**src/rtl/bpsk_tx_scheduler.sv**
```systemverilog
// BPSK transmit sequencer: word FIFO, LSB-first bit serializer
// and sine-table phase counter, one bit per full sine period.
module bpsk_tx_scheduler #(
  parameter int SAMPLE_NUMBER = 256,
  parameter int SAMPLE_WIDTH  = 12,
  parameter int DATA_WIDTH    = 12,
  parameter int FIFO_DEPTH    = 4
) (
  input  logic                             clk,
  input  logic                             rst,
  input  logic                             sample_en,
  input  logic                             flush,
  input  logic [DATA_WIDTH-1:0]            s_data,
  input  logic                             s_valid,
  output logic                             s_ready,
  output logic [$clog2(SAMPLE_NUMBER)-1:0] lut_addr,
  output logic                             bit_out,
  output logic                             mod_en,
  output logic                             busy,
  output logic                             word_done,
  output logic [$clog2(FIFO_DEPTH):0]      fifo_level
);

  localparam int PW = $clog2(SAMPLE_NUMBER);
  localparam int AW = $clog2(FIFO_DEPTH);
  localparam int LW = AW + 1;
  localparam int BW = (DATA_WIDTH > 1) ? $clog2(DATA_WIDTH) : 1;

  if (SAMPLE_WIDTH < 1 || DATA_WIDTH < 2 ||
      SAMPLE_NUMBER < 2 ||
      (SAMPLE_NUMBER & (SAMPLE_NUMBER - 1)) != 0 ||
      FIFO_DEPTH < 2 ||
      (FIFO_DEPTH & (FIFO_DEPTH - 1)) != 0) begin : g_bad_param
    $error("bpsk_tx_scheduler: illegal parameters");
  end

  typedef enum logic {
    IDLE,
    SEND
  } state_t;

  state_t                state;
  logic [DATA_WIDTH-1:0] mem [FIFO_DEPTH];
  logic [AW-1:0]         wr_ptr;
  logic [AW-1:0]         rd_ptr;
  logic [LW-1:0]         count;
  logic [DATA_WIDTH-1:0] sr;
  logic [BW-1:0]         bit_idx;
  logic [PW-1:0]         phase;

  logic                  full;
  logic                  empty;
  logic                  push;
  logic                  pop;
  logic                  bit_end;
  logic                  word_end;
  logic [DATA_WIDTH-1:0] head;

  assign full  = (count == LW'(FIFO_DEPTH));
  assign empty = (count == '0);
  assign head  = mem[rd_ptr];

  // ready is masked during reset so nothing is accepted then
  assign s_ready = !rst && !full;
  assign push    = s_valid && s_ready && !flush;

  assign bit_end  = (state == SEND) && sample_en &&
                    (phase == PW'(SAMPLE_NUMBER - 1));
  assign word_end = bit_end &&
                    (bit_idx == BW'(DATA_WIDTH - 1));
  assign pop      = !flush && !empty &&
                    ((state == IDLE) || word_end);

  assign busy       = (state == SEND);
  assign mod_en     = (state == SEND) && sample_en;
  assign lut_addr   = phase;
  assign fifo_level = count;

  always_ff @(posedge clk) begin
    if (push) begin
      mem[wr_ptr] <= s_data;
    end
  end

  always_ff @(posedge clk) begin
    if (rst || flush) begin
      wr_ptr <= '0;
      rd_ptr <= '0;
      count  <= '0;
    end else begin
      if (push) begin
        wr_ptr <= wr_ptr + 1'b1;
      end
      if (pop) begin
        rd_ptr <= rd_ptr + 1'b1;
      end
      unique case ({push, pop})
        2'b10:   count <= count + 1'b1;
        2'b01:   count <= count - 1'b1;
        default: count <= count;
      endcase
    end
  end

  always_ff @(posedge clk) begin
    if (rst || flush) begin
      state     <= IDLE;
      sr        <= '0;
      bit_idx   <= '0;
      phase     <= '0;
      bit_out   <= 1'b0;
      word_done <= 1'b0;
    end else begin
      word_done <= word_end;
      unique case (state)
        IDLE: begin
          if (!empty) begin
            state   <= SEND;
            sr      <= head;
            bit_out <= head[0];
            bit_idx <= '0;
            phase   <= '0;
          end
        end
        SEND: begin
          if (sample_en) begin
            phase <= phase + 1'b1;
            if (bit_end && !word_end) begin
              bit_idx <= bit_idx + 1'b1;
              sr      <= sr >> 1;
              bit_out <= sr[1];
            end else if (word_end) begin
              bit_idx <= '0;
              // next word starts on the very next sample
              if (!empty) begin
                sr      <= head;
                bit_out <= head[0];
              end else begin
                state   <= IDLE;
                bit_out <= 1'b0;
              end
            end
          end
        end
        default: state <= IDLE;
      endcase
    end
  end

endmodule

```
**config.mk**
```make
export PLATFORM = ihp-sg13g2
export DESIGN_NAME = bpsk_tx_scheduler
export DESIGN_NICKNAME = d
export VERILOG_FILES = /design/src/rtl/bpsk_tx_scheduler.sv
export SDC_FILE = /design/constraint.sdc
export NUM_CORES = 1
export LEC_CHECK = 0
export BUFFER_PORTS_ARGS = -buffer_cell sg13g2_buf_2
export CORE_ASPECT_RATIO = 2
export CORE_UTILIZATION = 57
export DETAILED_ROUTE_END_ITERATION = 16
export PLACE_DENSITY_LB_ADDON = 0.1
export SLEW_MARGIN = 20
export SYNTH_ARGS = -nofsm -noshare
export SYNTH_HDL_FRONTEND = slang
export SYNTH_SLANG_ARGS = --single-unit
```
**constraint.sdc**
```tcl
create_clock -name clk -period 1.6 [get_ports clk]
set_input_delay 0.16 -clock clk [delete_from_list [all_inputs] [get_ports clk]]
set_output_delay 0.16 -clock clk [all_outputs]
set_load 0.02 [all_outputs]
```
**ihp-sg13g2_excerpts/config.mk**
```make
# Excerpt of ihp-sg13g2/config.mk
# The design's config.mk overrides what is set with ?=.
export DONT_USE_CELLS += \
sg13g2_lgcp_1 \
sg13g2_sighold \
sg13g2_slgcp_1 \
sg13g2_dfrbp_2
export CORE_MARGIN ?= 17.5
export PLACE_DENSITY ?= 0.65
export MIN_ROUTING_LAYER    ?= Metal2
export MAX_ROUTING_LAYER    ?= Metal5
```
**ihp-sg13g2_excerpts/tech.lef**
```lef
# Excerpt of ihp-sg13g2/lef/sg13g2_tech.lef
LAYER Metal1
  TYPE ROUTING ;
  DIRECTION HORIZONTAL ;
  PITCH 0.42 ;
  WIDTH 0.16 ;
END Metal1
LAYER Metal2
  TYPE ROUTING ;
  DIRECTION VERTICAL ;
  PITCH 0.48 ;
  WIDTH 0.20 ;
END Metal2
LAYER Metal3
  TYPE ROUTING ;
  DIRECTION HORIZONTAL ;
  PITCH 0.42 ;
  WIDTH 0.20 ;
END Metal3
LAYER Metal4
  TYPE ROUTING ;
  DIRECTION VERTICAL ;
  PITCH 0.48 ;
  WIDTH 0.20 ;
END Metal4
LAYER Metal5
  TYPE ROUTING ;
  DIRECTION HORIZONTAL ;
  PITCH 0.42 ;
  WIDTH 0.20 ;
END Metal5
# Excerpt of ihp-sg13g2/lef/sg13g2_stdcell.lef
SITE CoreSite
  CLASS CORE ;
  SIZE 0.48 BY 3.78 ;
END CoreSite
```
**ihp-sg13g2_excerpts/setRC.tcl**
```tcl
# Excerpt of ihp-sg13g2/setRC.tcl
# kohm/um and pF/um, for estimates until the routed wires are extracted.
set_layer_rc -layer Metal2 -resistance 2.53519E-03 -capacitance 1.69121E-04
set_layer_rc -layer Metal3 -resistance 1.54329E-03 -capacitance 1.82832E-04
set_layer_rc -layer Metal4 -resistance 6.31424E-04 -capacitance 1.66454E-04
set_layer_rc -layer Metal5 -resistance 6.84051E-04 -capacitance 8.57431E-05
set_wire_rc -signal -resistance 2.07259E-03 -capacitance 1.73072E-04
set_wire_rc -clock -resistance 2.48603E-03 -capacitance 1.44812E-04
```
**ihp-sg13g2_excerpts/cells.lib**
```liberty
/* An excerpt, not the whole library; the values are those that the flow read. Cells: for some kinds
   of gate, the type with the most total area after synthesis of the first run. It also covers part
   of the worst setup path after synthesis of the first run. Some of that path's arcs have their
   delay table, in full. Further tables are examples, with their first few index points only.
   Everything else is left out. */
/* ihp-sg13g2/lib/sg13g2_stdcell_typ_1p20V_25C.lib */
library (sg13g2_stdcell_typ_1p20V_25C) {
  delay_model : table_lookup;
  capacitive_load_unit (1,pf);
  leakage_power_unit : "1pW";
  time_unit : "1ns";
  voltage_unit : "1V";
  input_threshold_pct_fall : 50;
  input_threshold_pct_rise : 50;
  nom_temperature : 25;
  nom_voltage : 1.2;
  output_threshold_pct_fall : 50;
  output_threshold_pct_rise : 50;
  slew_lower_threshold_pct_fall : 20;
  slew_lower_threshold_pct_rise : 20;
  slew_upper_threshold_pct_fall : 80;
  slew_upper_threshold_pct_rise : 80;
  operating_conditions (sg13g2_stdcell_typ_1p20V_25C) {
    process : 1;
    temperature : 25;
    voltage : 1.2;
  }
  power_lut_template (POWER_7x7ds1) {
    variable_1 : input_transition_time;
    variable_2 : total_output_net_capacitance;
  }
  lu_table_template (TIMING_DELAY_7x7ds1) {
    variable_1 : input_net_transition;
    variable_2 : total_output_net_capacitance;
  }
  power_lut_template (passive_POWER_7x1ds1) {
    variable_1 : input_transition_time;
  }
  cell (sg13g2_a21oi_1) {
    area : 9.072;
    cell_leakage_power : 114.477;
    pin (Y) {
      direction : "output";
      function : "!((A1*A2)+B1)";
      max_capacitance : 0.3;
    }
    pin (A1) {
      direction : "input";
      capacitance : 0.00301392;
    }
    pin (A2) {
      direction : "input";
      capacitance : 0.00304949;
    }
    pin (B1) {
      direction : "input";
      capacitance : 0.00287829;
    }
  }
  cell (sg13g2_dfrbpq_1) {
    area : 48.9888;
    cell_leakage_power : 510.516;
    pin (Q) {
      direction : "output";
      function : "IQ";
      max_capacitance : 0.3;
      timing () {
        related_pin : "CLK";
        timing_sense : non_unate;
        timing_type : rising_edge;
        cell_rise (TIMING_DELAY_7x7ds1) {
          index_1 ("0.0186, 0.0966, 0.174, 0.3294, 0.6408, 1.263, 2.5074");
          index_2 ("0.001, 0.0234, 0.039, 0.0648, 0.108, 0.18, 0.3");
          values ( \
            "0.156312, 0.221556, 0.264872, 0.336742, 0.456284, 0.655461, 0.98727", \
            "0.193883, 0.259702, 0.303134, 0.374646, 0.494267, 0.693571, 1.02603", \
            "0.219552, 0.28525, 0.328671, 0.400172, 0.519756, 0.718981, 1.05283", \
            "0.258003, 0.323679, 0.367198, 0.438686, 0.558207, 0.75734, 1.0894", \
            "0.313349, 0.378983, 0.422406, 0.494019, 0.613563, 0.812697, 1.14462", \
            "0.389671, 0.455303, 0.498808, 0.570266, 0.689911, 0.889149, 1.22102", \
            "0.492522, 0.55849, 0.601935, 0.673454, 0.793027, 0.992345, 1.32417" \
          );
        }
      }
    }
    pin (CLK) {
      direction : "input";
      capacitance : 0.00276968;
      internal_power () {
        rise_power (passive_POWER_7x1ds1) {
          index_1 ("0.0186, 0.0966");
          values ( \
            "0.0110468, 0.0106605" \
          );
        }
      }
    }
    pin (D) {
      direction : "input";
      capacitance : 0.00141962;
    }
    pin (RESET_B) {
      direction : "input";
      capacitance : 0.00508666;
    }
    ff (IQ,IQN) {
      clear : "RESET_B'";
      clocked_on : "CLK";
      next_state : "D";
    }
  }
  cell (sg13g2_mux2_1) {
    area : 18.144;
    cell_leakage_power : 246.339;
    pin (X) {
      direction : "output";
      function : "(!S*A0)+(S*A1)";
      max_capacitance : 0.3;
      internal_power () {
        related_pin : "S";
        rise_power (POWER_7x7ds1) {
          index_1 ("0.0186, 0.0966, 0.174");
          index_2 ("0.001, 0.0234");
          values ( \
            "0.00907677, 0.00945737", \
            "0.00898543, 0.00934673", \
            "0.00895423, 0.00924473" \
          );
        }
      }
    }
    pin (A0) {
      direction : "input";
      capacitance : 0.00278055;
    }
    pin (A1) {
      direction : "input";
      capacitance : 0.00288461;
    }
    pin (S) {
      direction : "input";
      capacitance : 0.00505031;
    }
  }
  cell (sg13g2_nand4_1) {
    area : 10.8864;
    pin (Y) {
      direction : "output";
      function : "!(A*B*C*D)";
      max_capacitance : 0.3;
      timing () {
        related_pin : "C";
        timing_sense : negative_unate;
        timing_type : combinational;
        cell_fall (TIMING_DELAY_7x7ds1) {
          index_1 ("0.0186, 0.0966, 0.174, 0.3294, 0.6408, 1.263, 2.5074");
          index_2 ("0.001, 0.0234, 0.039, 0.0648, 0.108, 0.18, 0.3");
          values ( \
            "0.0791897, 0.257114, 0.379621, 0.581898, 0.920276, 1.48483, 2.42468", \
            "0.10484, 0.287102, 0.410026, 0.612881, 0.951772, 1.51633, 2.45636", \
            "0.122763, 0.31317, 0.436788, 0.639716, 0.978718, 1.5433, 2.48382", \
            "0.149237, 0.359991, 0.487556, 0.692292, 1.03187, 1.59691, 2.53813", \
            "0.184844, 0.43981, 0.57861, 0.793643, 1.13878, 1.70466, 2.64554", \
            "0.231357, 0.56474, 0.728882, 0.968928, 1.3381, 1.91894, 2.86522", \
            "0.305536, 0.750595, 0.96008, 1.24848, 1.67121, 2.30329, 3.28792" \
          );
        }
      }
    }
    pin (A) {
      direction : "input";
      capacitance : 0.00287103;
    }
    pin (B) {
      direction : "input";
      capacitance : 0.00301034;
    }
    pin (C) {
      direction : "input";
      capacitance : 0.00302907;
    }
    pin (D) {
      direction : "input";
      capacitance : 0.00299934;
    }
  }
  cell (sg13g2_nor2_1) {
    area : 7.2576;
    cell_leakage_power : 82.9235;
    pin (Y) {
      direction : "output";
      function : "!(A+B)";
      max_capacitance : 0.3;
    }
    pin (A) {
      direction : "input";
      capacitance : 0.00304068;
    }
    pin (B) {
      direction : "input";
      capacitance : 0.00291906;
    }
  }
  cell (sg13g2_o21ai_1) {
    area : 9.072;
    cell_leakage_power : 126.64;
    pin (Y) {
      direction : "output";
      function : "!((A1+A2)*B1)";
      max_capacitance : 0.3;
    }
    pin (A1) {
      direction : "input";
      capacitance : 0.00337155;
    }
    pin (A2) {
      direction : "input";
      capacitance : 0.0033406;
    }
    pin (B1) {
      direction : "input";
      capacitance : 0.00320963;
    }
  }
}
```
# Word level (Yosys, flattened, before mapping)
# Memories as Yosys holds them, arrays and structs flattened. A register that Yosys moved wholly into a read port is not among the register bits.
# Cells that the tools add are included.
dict set report totals {
  regBits 34
  ramBits 48
  in_bits 17
  out_inout_bits 16
  elab_cells 75
  mem_count 1
}
dict set report op_classes {
  addsub 6
  n_eq_ne 8
  mux 29
  bitwise 1
  n_reduce_logical 21
}
# memory depth width rd rd_ports_with_merged_regs write_ports line
set mem_list {}
lappend mem_list {mem 4 12 1 1 1 43} ;# logic [DATA_WIDTH-1:0] mem [FIFO_DEPTH];
# op count
set ops {}
lappend ops {{two-way mux 12 bit} 4}
lappend ops {{one-hot mux 12 bit (2 select lines)} 1}
lappend ops {{two-way mux 4 bit} 4}
lappend ops {{two-way mux 8 bit} 2}
lappend ops {{one-hot mux 8 bit (2 select lines)} 1}
lappend ops {{two-way mux 1 bit} 11}
lappend ops {{logical AND 1 bit} 9}
lappend ops {{adder 8 x 1 -> 8 bit, second input constant} 1}
lappend ops {{equality test 8 bit, second input constant} 1}
lappend ops {{one-hot mux 4 bit (2 select lines)} 1}
lappend ops {{one-hot mux 3 bit (2 select lines)} 1}
lappend ops {{zero test 1 bit} 5}
lappend ops {{adder 2 x 1 -> 2 bit, second input constant} 2}
lappend ops {{adder 4 x 1 -> 4 bit, second input constant} 1}
lappend ops {{equality test 4 bit, second input constant} 1}
lappend ops {{two-way mux 2 bit} 2}
lappend ops {{!= test 2 bit, second input constant} 2}
lappend ops {{one-hot mux 1 bit (2 select lines)} 2}
lappend ops {{AND reduction 2 bit} 2}
lappend ops {{adder 3 x 1 -> 3 bit, second input constant} 1}
lappend ops {{equality test 3 bit, second input constant} 1}
lappend ops {{zero test 3 bit} 1}
lappend ops {{!= test 3 x 1 -> 1 bit, second input constant} 1}
lappend ops {{AND reduction 3 bit} 1}
lappend ops {{6 further kinds} 7}

# Logic depth before layout (Yosys ltp)
# Gate-level depths: netlist of the first run.
dict set report logic_depth {
  ltp_word 8
  depth_mapped 7
  depth_no_buf 5
}

# Worst setup path before layout of the first run
# No wires, ideal clock.
dict set report synth_path {
  path_kind {register to register}
  start {register phase[2], in the netlist lut_addr[2]}
  end {register sr[10]}
  setup_ns 0.128
  t_arrival_ns 1.092
  required_time_ns 1.472
  slack_ns 0.379
  path_stages_with_launch 7
  n_path_buf 1
  path_cell_list {dfrbpq_1 > nand4_1 > nor3_2 > a21oi_1 > buf_4 > a22oi_1 > a21oi_1}
}
dict set report synth_between {
  elab_chain_len 8
  word_cells_on_any_way 10
  classes_between {eq/ne (2); mux (3); reduce/logical (5)}
}
# item line
set synth_rtl {}
lappend synth_rtl {{from (decl)} 49} ;# logic [PW-1:0] phase;
lappend synth_rtl {{from (signal assigned)} 127} ;# phase <= phase + 1'b1;
lappend synth_rtl {{equality test 8 bit (*)} 68} ;# (phase == PW'(SAMPLE_NUMBER - 1));
lappend synth_rtl {{logical AND 1 bit (*)} 67} ;# assign bit_end = (state == SEND) && sample_en &&
lappend synth_rtl {{logical AND 1 bit} 69} ;# assign word_end = bit_end &&
lappend synth_rtl {{zero test 1 bit} 128} ;# if (bit_end && !word_end) begin
lappend synth_rtl {{logical AND 1 bit} 128}
lappend synth_rtl {{two-way mux 12 bit} 128}
lappend synth_rtl {{two-way mux 12 bit} 126} ;# if (sample_en) begin
lappend synth_rtl {{one-hot mux 12 bit (2 select lines)} 115} ;# unique case (state)
lappend synth_rtl {{to (signal assigned)} 130} ;# sr <= sr >> 1;
lappend synth_rtl {{to (decl)} 47} ;# logic [DATA_WIDTH-1:0] sr;
# Mark *: on every way between the ends. The rest lies on a longest branch, timed or not. The select of a mux whose other input is x is not followed.
# A chain may end at the register's enable or synchronous reset.

# Worst setup path after layout of the first run
dict set report layout_path {
  start {register phase[0], in the netlist lut_addr[0]}
  end {register sr[6]}
}
# Same word-level chain as after synthesis.

# Use of the excerpt's cells after synthesis of the first run
# cell_type count total_area_um2
set synth_cells_by_type {}
lappend synth_cells_by_type {dfrbpq_1 83 4066.1}
lappend synth_cells_by_type {mux2_1 50 907.2}
lappend synth_cells_by_type {o21ai_1 26 235.9}
lappend synth_cells_by_type {a21oi_1 23 208.7}
lappend synth_cells_by_type {nor2_1 19 137.9}
lappend synth_cells_by_type {nand4_1 8 87.1}
lappend synth_cells_by_type {{other types (25)} 126 1607.1}
lappend synth_cells_by_type {{all cells} 335 7249.9}

# Worst setup path after synthesis of the first run, arc by arc
# No wires, ideal clock.
dict set report synth_launch {
  path_kind {register to register}
  launch_clock_arrival_ns 0.0000
}
# cell_type arc edges input_slew_ns fanout load_pF cell_delay_ns out_arrival_ns
set synth_path_arcs {}
lappend synth_path_arcs {dfrbpq_1 CLK->Q rise->rise 0.0000 5 0.0342 0.2426 0.2426}
lappend synth_path_arcs {nand4_1 C->Y rise->fall 0.1466 5 0.0171 0.2509 0.4935}
lappend synth_path_arcs {nor3_2 B->Y fall->rise 0.2295 8 0.0228 0.2209 0.7144}
lappend synth_path_arcs {a21oi_1 A2->Y rise->fall 0.1948 2 0.0067 0.1255 0.8399}
lappend synth_path_arcs {buf_4 A->X fall->fall 0.0787 10 0.0290 0.1109 0.9509}
lappend synth_path_arcs {a22oi_1 B1->Y fall->rise 0.0384 1 0.0031 0.0773 1.0282}
lappend synth_path_arcs {a21oi_1 A2->Y rise->fall 0.0690 1 0.0014 0.0643 1.0924}
dict set report synth_capture {
  t_arrival_ns 1.0924
  required_time_ns 1.4717
  slack_ns 0.3792
}

==> flow_metrics.py, run 1 <==
metrics = {
    "run_status": {
        "outcome": "finished with violations",
        "violations": "max-fanout violations",
    },
    "synthesis": {
        "ys_top_cells_by_area": "dfrbpq_1 56%, mux2_1 13%, mux4_1 6.3%, o21ai_1 3.3%, a21oi_1 2.9%",
        "yosysUniqueCellTypes": 31,
        "ys_seq_area_share_pct": 56.08,
        "netlist_instances": 335,
        "syn-cell-area_sq_mm": 0.007250,
        "synth.ff_latch_count": 83,
        "ys_warn_count": 1,
        "synthFlopType": "dfrbpq_1",
        "synth_comb_area_leader": "multiplexers",
        "synth_xor_area_share_pct": 0.8008,
        "synth-compound-area-share_pct": 9.129,
        "yosys.area_share.simple_pct": 11.59,
        "yosysTopAreaCell": "dfrbpq_1",
        "yosys.area.top_type_share_pct": 56.08,
        "syn_avg_cell_area_sq_um": 21.64,
        "synth_mux_area_share_pct": 18.82,
    },
    "detailed_routing": {
        "vias_per_cell": 5.935,
        "drcViolationCount": 0,
        "firstDrtPassIters": 4,
        "highest_layer": "Metal4",
        "wl_metal4_microns": 268,
        "wl_metal3_mm": 4.322,
        "wire_per_inst_microns": 23.98,
        "wl_metal2_mm": 7.158,
        "antenna_left": 0,
        "drt_iter0_drc": 140,
        "drt-total-wl_mm": 11.75,
        "num_vias": 2908,
    },
    "timing": {
        "drv_slew": 0,
        "rsz0062_at_grt": "false",
        "finalSetupViolCount": 0,
        "hold_violations": 0,
        "tightestPinTransition_ns": 0.3291,
        "finalCriticalPeriod_ns": 1.422,
        "max_freq_mhz": 703.1,
        "slew_headroom_pct": 86.87,
        "finalCritPeriodShare_pct": 88.89,
        "fin_skew_ns": 0.007795,
        "final.setup.tns_ns": 0,
        "finalWorstSetupSlack_ns": 0.1777,
        "drv_fanout": 1,
    },
    "worst_setup_path": {
        "cpMostUsedCell": "a21oi_1",
        "ff2ff_path_depth": 6,
        "endpoint_kind": "flop",
        "max_stage_delay_ns": 0.28,
        "cp_cell_sequence": "nand4_1 -> nor3_2 -> a21oi_1 -> buf_1 -> a22oi_1 -> a21oi_1",
        "cp.required_ns": 1.77,
        "arrival_ns": 1.60,
        "path_max_fanout": 7,
        "path_class": "reg -> reg",
        "cp_slowest_cell": "nand4_1",
        "setup.worst_path.start_class": "flop",
    },
    "pwr": {
        "ir_worst_vdd_mv": 9.614,
        "p_seq_share_pct": 55.1,
        "p_switching_w": 0.0008200,
        "netSwitchingFraction_pct": 15.19,
        "powerDensity_mw_per_mm2": 601.4,
        "p_int_w": 0.004579,
        "pwr-share-comb_pct": 4.4,
        "clkPwrFrac_pct": 40.6,
        "power.leakage_nw": 261.2,
        "p_total_w": 0.005399,
    },
    "floorplanning": {
        "initial_core_util_pct": 59.07,
        "fp.dieH_microns": 194.5,
        "core_sq_mm": 0.01227,
        "num_rows": 41,
        "io_pins": 33,
        "die_w_microns": 114.8,
        "design.die.area_sq_mm": 0.02232,
        "nWellTaps": 0,
    },
    "global_routing": {
        "grt_start_max_net_pins": 17,
        "track_usage_pct": 7.748,
        "gr-total-overflow": 0,
        "grt_first_pass_wirelength_mm": 19.00,
        "grt_pass1_vias": 2994,
        "antenna_found_initial": 0,
    },
    "min_path": {
        "worst_hold_path_type": "in -> reg",
        "hold_depth": 2,
    },
    "place": {
        "gp_congestion": 0.4701,
        "io_buffers": 32,
        "pre_cts_slack_ns": 0.1845,
        "dp_hpwl_mm": 9.090,
    },
    "finish": {
        "antenna_cells": 0,
        "areaGrowthSynthToFinish_pct": 23.82,
        "utilization_pct": 73.14,
        "fill_cells": 539,
        "drive_gt1_share_pct": 12.04,
        "fin_nets": 496,
    },
    "clocking": {
        "cts_sinks": 83,
        "cts.repair.resized": 0,
        "postCtsHoldBufs": 0,
        "cts_root_buf": "buf_8",
        "clk_latency_ns": 0.30,
        "cts_made_buffers": 17,
        "htreeDepth": 4,
        "cts_tree": "built",
        "clk_pin_slew_worst_paths_ns": 0.03,
        "cts_setup_buffers": 0,
        "clockBufferDepth": 2,
    },
    "job": {
        "cap_viol_max_count": 0,
    },
}
==> layout by cell type (no fill, tap or decap) <==
cell,synthesis,final
dfrbpq_1,83,83
tiehi,1,83
mux2_1,50,50
buf_2,3,36
o21ai_1,26,26
buf_1,9,26
a21oi_1,23,23
inv_1,9,22
nor2_1,19,19
buf_16,0,16
nand3_1,12,12
mux4_1,12,12
a22oi_1,11,11
nand2_1,10,10
nand4_1,8,8
nor2b_1,7,7
or2_1,6,6
nor3_1,6,6
and2_1,5,5
nor3_2,5,5
a221oi_1,5,5
nand2b_1,4,4
nand3b_1,3,3
xnor2_1,3,3
and3_1,2,2
a21o_1,2,2
nor2_2,1,1
nor4_1,1,1
xor2_1,1,1
or3_1,1,1
buf_8,1,1
==> worst max-delay path, delay by kind of cell (launching register included) <==
| kind | cells | cell delay (ns) |
|---|---|---|
| DFF | 1 | 0.24 |
| buffers and inverters | 1 | 0.17 |
| and+or+nand+nor | 2 | 0.45 |
| AOI/OAI and AO/OA | 3 | 0.44 |
==> cell type report <==
cell class / instances / area, sq um / area share, %
clock buffer: 17 / 749.3 / 8.347
clock inverter: 13 / 70.76 / 0.7882
inverter: 9 / 48.99 / 0.5457
multi-input combinational: 223 / 2925 / 32.58
sequential: 83 / 4066 / 45.29
tie: 83 / 602.4 / 6.710
timing repair buffer: 62 / 515.3 / 5.740
==> synth_stat cells (all sizes together), types with 2 or more instances <==
| cell type | n |
|---|---|
| and3 | 2 |
| nand3 | 12 |
| inv | 9 |
| nand2b | 4 |
| nand3b | 3 |
| a21oi | 23 |
| buf | 19 |
| or2 | 6 |
| a221oi | 5 |
| mux2 | 50 |
| a21o | 2 |
| a22oi | 11 |
| and2 | 5 |
| mux4 | 12 |
| nor2 | 20 |
| o21ai | 26 |
| nand2 | 10 |
| dfrbpq | 83 |
| xnor2 | 3 |
| nor3 | 11 |
| nor2b | 7 |
| nand4 | 8 |
==> path summary, 6_finish.rpt <==
| path | from | end | slack (ns) |
|---|---|---|---|
| setup / recovery | lut_addr[0]$_SDFFE_PP0P_ | sr[6]$_SDFFE_PP0P_ | 0.18 |
| hold / removal | s_data[3] | mem[2][3]$_DFFE_PP_ | 0.07 |
| hold reg to reg | bit_out$_SDFFE_PP0P_ | bit_out$_SDFFE_PP0P_ | 0.30 |
| setup reg to reg | lut_addr[0]$_SDFFE_PP0P_ | sr[6]$_SDFFE_PP0P_ | 0.18 |
==> logic make-up (layout without fill, tap and decap cells) <==
kind of cell / Yosys count / after routing
AO/OA/AOI/OAI: 67 / 67
XOR/XNOR: 4 / 4
buffers and inverters: 28 / 101
flip-flops: 83 / 83
multiplexers: 62 / 62
other: 1 / 83
AND/OR/NAND/NOR: 90 / 90
==> through the flow <==
stage | hold slack, ns | cell area [sq um] | cells
after global routing | 0.04789 | 8978 | 490
final | 0.07098 | 8978 | 490
after floorplan | 0.2759 | 7845 | 417
after detailed placement | 0.2992 | 8158 | 460
after global placement | 0.3074 | 8158 | 460
after CTS | 0.05908 | 8978 | 490
==> routing by layer <==
metal	vias to the layer above	GRT usage, %
Metal5	-	0
Metal1	1522	-
Metal3	66	10.76
Metal2	1320	21.06
Metal4	0	0
==> power groups by stage <==
stage | logic (W) | clock network (W) | registers [W]
2_1_floorplan | 0.000169 | 0 | 0.00298
4_1_cts | 0.000233 | 0.00223 | 0.00297
3_5_place_dp | 0.000231 | 0 | 0.00300
6_report | 0.000235 | 0.00219 | 0.00297
3_3_place_gp | 0.000228 | 0 | 0.00300
5_1_grt | 0.000260 | 0.00231 | 0.00298
==> flip-flops by register name (all words and copies together), names as in the netlist, named ones only <==
signal and flops:
mem 48, sr 11, lut_addr 8, bit_idx 4
fifo_level 3, rd_ptr 2, wr_ptr 2, bit_out 1
busy 1, word_done 1
No activity file was read; power rests on OpenSTA's default activity.
==> inputs of run 2 (changes only) <==
--- a/config.mk
+++ b/config.mk
@@ -7,7 +7,7 @@
 export LEC_CHECK = 0
 export BUFFER_PORTS_ARGS = -buffer_cell sg13g2_buf_2
 export CORE_ASPECT_RATIO = 2
-export CORE_UTILIZATION = 57
+export CORE_UTILIZATION = 30
 export DETAILED_ROUTE_END_ITERATION = 16
 export PLACE_DENSITY_LB_ADDON = 0.1
 export SLEW_MARGIN = 20
==> constraint.sdc (replaced) <==
create_clock -name clk -period 1.6 [get_ports clk]
set_input_delay 0.4 -clock clk [delete_from_list [all_inputs] [get_ports clk]]
set_output_delay 0.4 -clock clk [all_outputs]
set_load 0.02 [all_outputs]
==> flow_metrics.py, run 2 (synthesized netlist as in run 1, its figures left out) <==
metrics = {
    "run_status": {
        "outcome": "finished with violations",
        "violations": "max-fanout violations",
    },
    "floorplanning": {
        "die_w_microns": 144.9,
        "nWellTaps": 0,
        "num_rows": 57,
        "fp.dieH_microns": 254.9,
        "initial_core_util_pct": 30.75,
        "core_sq_mm": 0.02358,
        "design.die.area_sq_mm": 0.03693,
        "io_pins": 33,
    },
    "clocking": {
        "clk_latency_ns": 0.30,
        "cts.repair.resized": 0,
        "clockBufferDepth": 2,
        "cts_tree": "built",
        "cts_root_buf": "buf_8",
        "cts_made_buffers": 17,
        "cts_sinks": 83,
        "clk_pin_slew_worst_paths_ns": 0.03,
        "postCtsHoldBufs": 0,
        "cts_setup_buffers": 0,
        "htreeDepth": 4,
    },
    "min_path": {
        "hold_depth": 2,
        "worst_hold_path_type": "in -> reg",
    },
    "timing": {
        "fin_skew_ns": 0.01554,
        "finalCriticalPeriod_ns": 1.410,
        "drv_slew": 0,
        "slew_headroom_pct": 87.04,
        "finalCritPeriodShare_pct": 88.12,
        "finalWorstSetupSlack_ns": 0.1901,
        "hold_violations": 0,
        "final.setup.tns_ns": 0,
        "finalSetupViolCount": 0,
        "max_freq_mhz": 709.3,
        "drv_fanout": 1,
        "tightestPinTransition_ns": 0.3250,
        "rsz0062_at_grt": "false",
    },
    "pwr": {
        "powerDensity_mw_per_mm2": 602.1,
        "power.leakage_nw": 956.4,
        "ir_worst_vdd_mv": 10.38,
        "p_total_w": 0.005433,
    },
    "worst_setup_path": {
        "endpoint_kind": "flop",
        "critical-path-top-delay-family": "simple AND/OR/NAND/NOR gates",
        "arrival_ns": 1.58,
        "ff2ff_path_depth": 6,
        "r2r_end": "sr[9]$_SDFFE_PP0P_",
        "startpoint": "lut_addr[1]$_SDFFE_PP0P_",
        "max_stage_delay_ns": 0.29,
        "cp_cell_sequence": "nand4_1 -> nor3_2 -> and2_1 -> buf_2 -> a22oi_1 -> a21oi_1",
        "cp.required_ns": 1.77,
        "setup.worst_path.start_class": "flop",
        "critPathBufInv": 1,
        "reg2reg_from": "lut_addr[1]$_SDFFE_PP0P_",
        "reg2reg_slack_ns": 0.19,
        "crit_path_end": "sr[9]$_SDFFE_PP0P_",
        "path_class": "reg -> reg",
        "cp_slowest_cell": "nand4_1",
        "path_max_fanout": 7,
        "cp.depth": 6,
    },
    "detailed_routing": {
        "drcViolationCount": 0,
        "firstDrtPassIters": 5,
        "num_vias": 2848,
        "vias_per_cell": 5.789,
        "drt-total-wl_mm": 13.57,
        "wire_per_inst_microns": 27.58,
        "drt_iter0_drc": 126,
        "antenna_left": 0,
    },
    "place": {
        "gp_congestion": 0.4794,
        "io_buffers": 32,
        "pre_cts_slack_ns": 0.1417,
        "dp_hpwl_mm": 10.26,
    },
    "finish": {
        "areaGrowthSynthToFinish_pct": 24.45,
        "regMostFlops": "mem",
        "mostFrequentLayoutCells": "83 x dfrbpq_1, 83 x tiehi, 50 x mux2_1",
        "largest_reg_flops": 48,
        "antenna_cells": 0,
        "drive_gt1_share_pct": 13.21,
        "fin_nets": 498,
    },
    "global_routing": {
        "track_usage_pct": 5.322,
        "grt_start_max_net_pins": 17,
        "grt_first_pass_wirelength_mm": 21.11,
        "grt_pass1_vias": 3004,
        "antenna_found_initial": 0,
        "gr-total-overflow": 0,
    },
    "job": {
        "cap_viol_max_count": 0,
    },
}
-- run 2: cell types whose count changed in the layout (fill, tap and decap cells not counted) --
cell,change
buf_4,+1
buf_8,+1
buf_1,-4
buf_2,+4
-- run 2: how the worst min path moves through the flow --
stage,start,to,slack [ns]
floorplan,bit_idx[2]$_SDFFE_PP0P_,bit_idx[2]$_SDFFE_PP0P_,0.29
global placement,lut_addr[5]$_SDFFE_PP0P_,lut_addr[5]$_SDFFE_PP0P_,0.30
detailed placement,bit_out$_SDFFE_PP0P_,bit_out$_SDFFE_PP0P_,0.30
CTS,s_data[5],mem[2][5]$_DFFE_PP_,0.29
global route,s_data[3],mem[3][3]$_DFFE_PP_,0.25
finish,s_data[3],mem[3][3]$_DFFE_PP_,0.31
-- run 2: final cells by class --
class	instances	area (sq um)
timing repair buffer	64	560.7
sequential	83	4066
clock inverter	13	70.76
multi-input combinational	223	2925
clock buffer	17	749.3
fill	1473	14560
inverter	9	48.99
tie	83	602.4
-- run 2: metrics by stage --
stage / hold slack [ns] / instance area [sq um] / util (%) / std cells
floorplan: 0.2930 / 7845 / - / 417
global placement: 0.2981 / 8203 / 34.79 / 462
detailed placement: 0.3040 / 8203 / 34.79 / 462
CTS: 0.2950 / 9023 / 38.27 / 492
global route: 0.2483 / 9023 / 38.27 / 492
finish: 0.3076 / 9023 / 38.27 / 492
-- run 2: layer usage --
layer   global-route usage, %  vias up  wire length (microns)
Metal3                  7.284       28                   5288
Metal5                      0        -                      0
Metal4                      0        0                    270
Metal2                  14.98     1283                   8009
Metal1                      -     1537                      -
-- run 2: power by group --
| part | internal, W | switching (W) |
|---|---|---|
| registers | 0.00294 | 0.0000349 |
| clock network | 0.00152 | 0.000702 |
| logic | 0.000123 | 0.000114 |
| total | 0.00458 | 0.000851 |
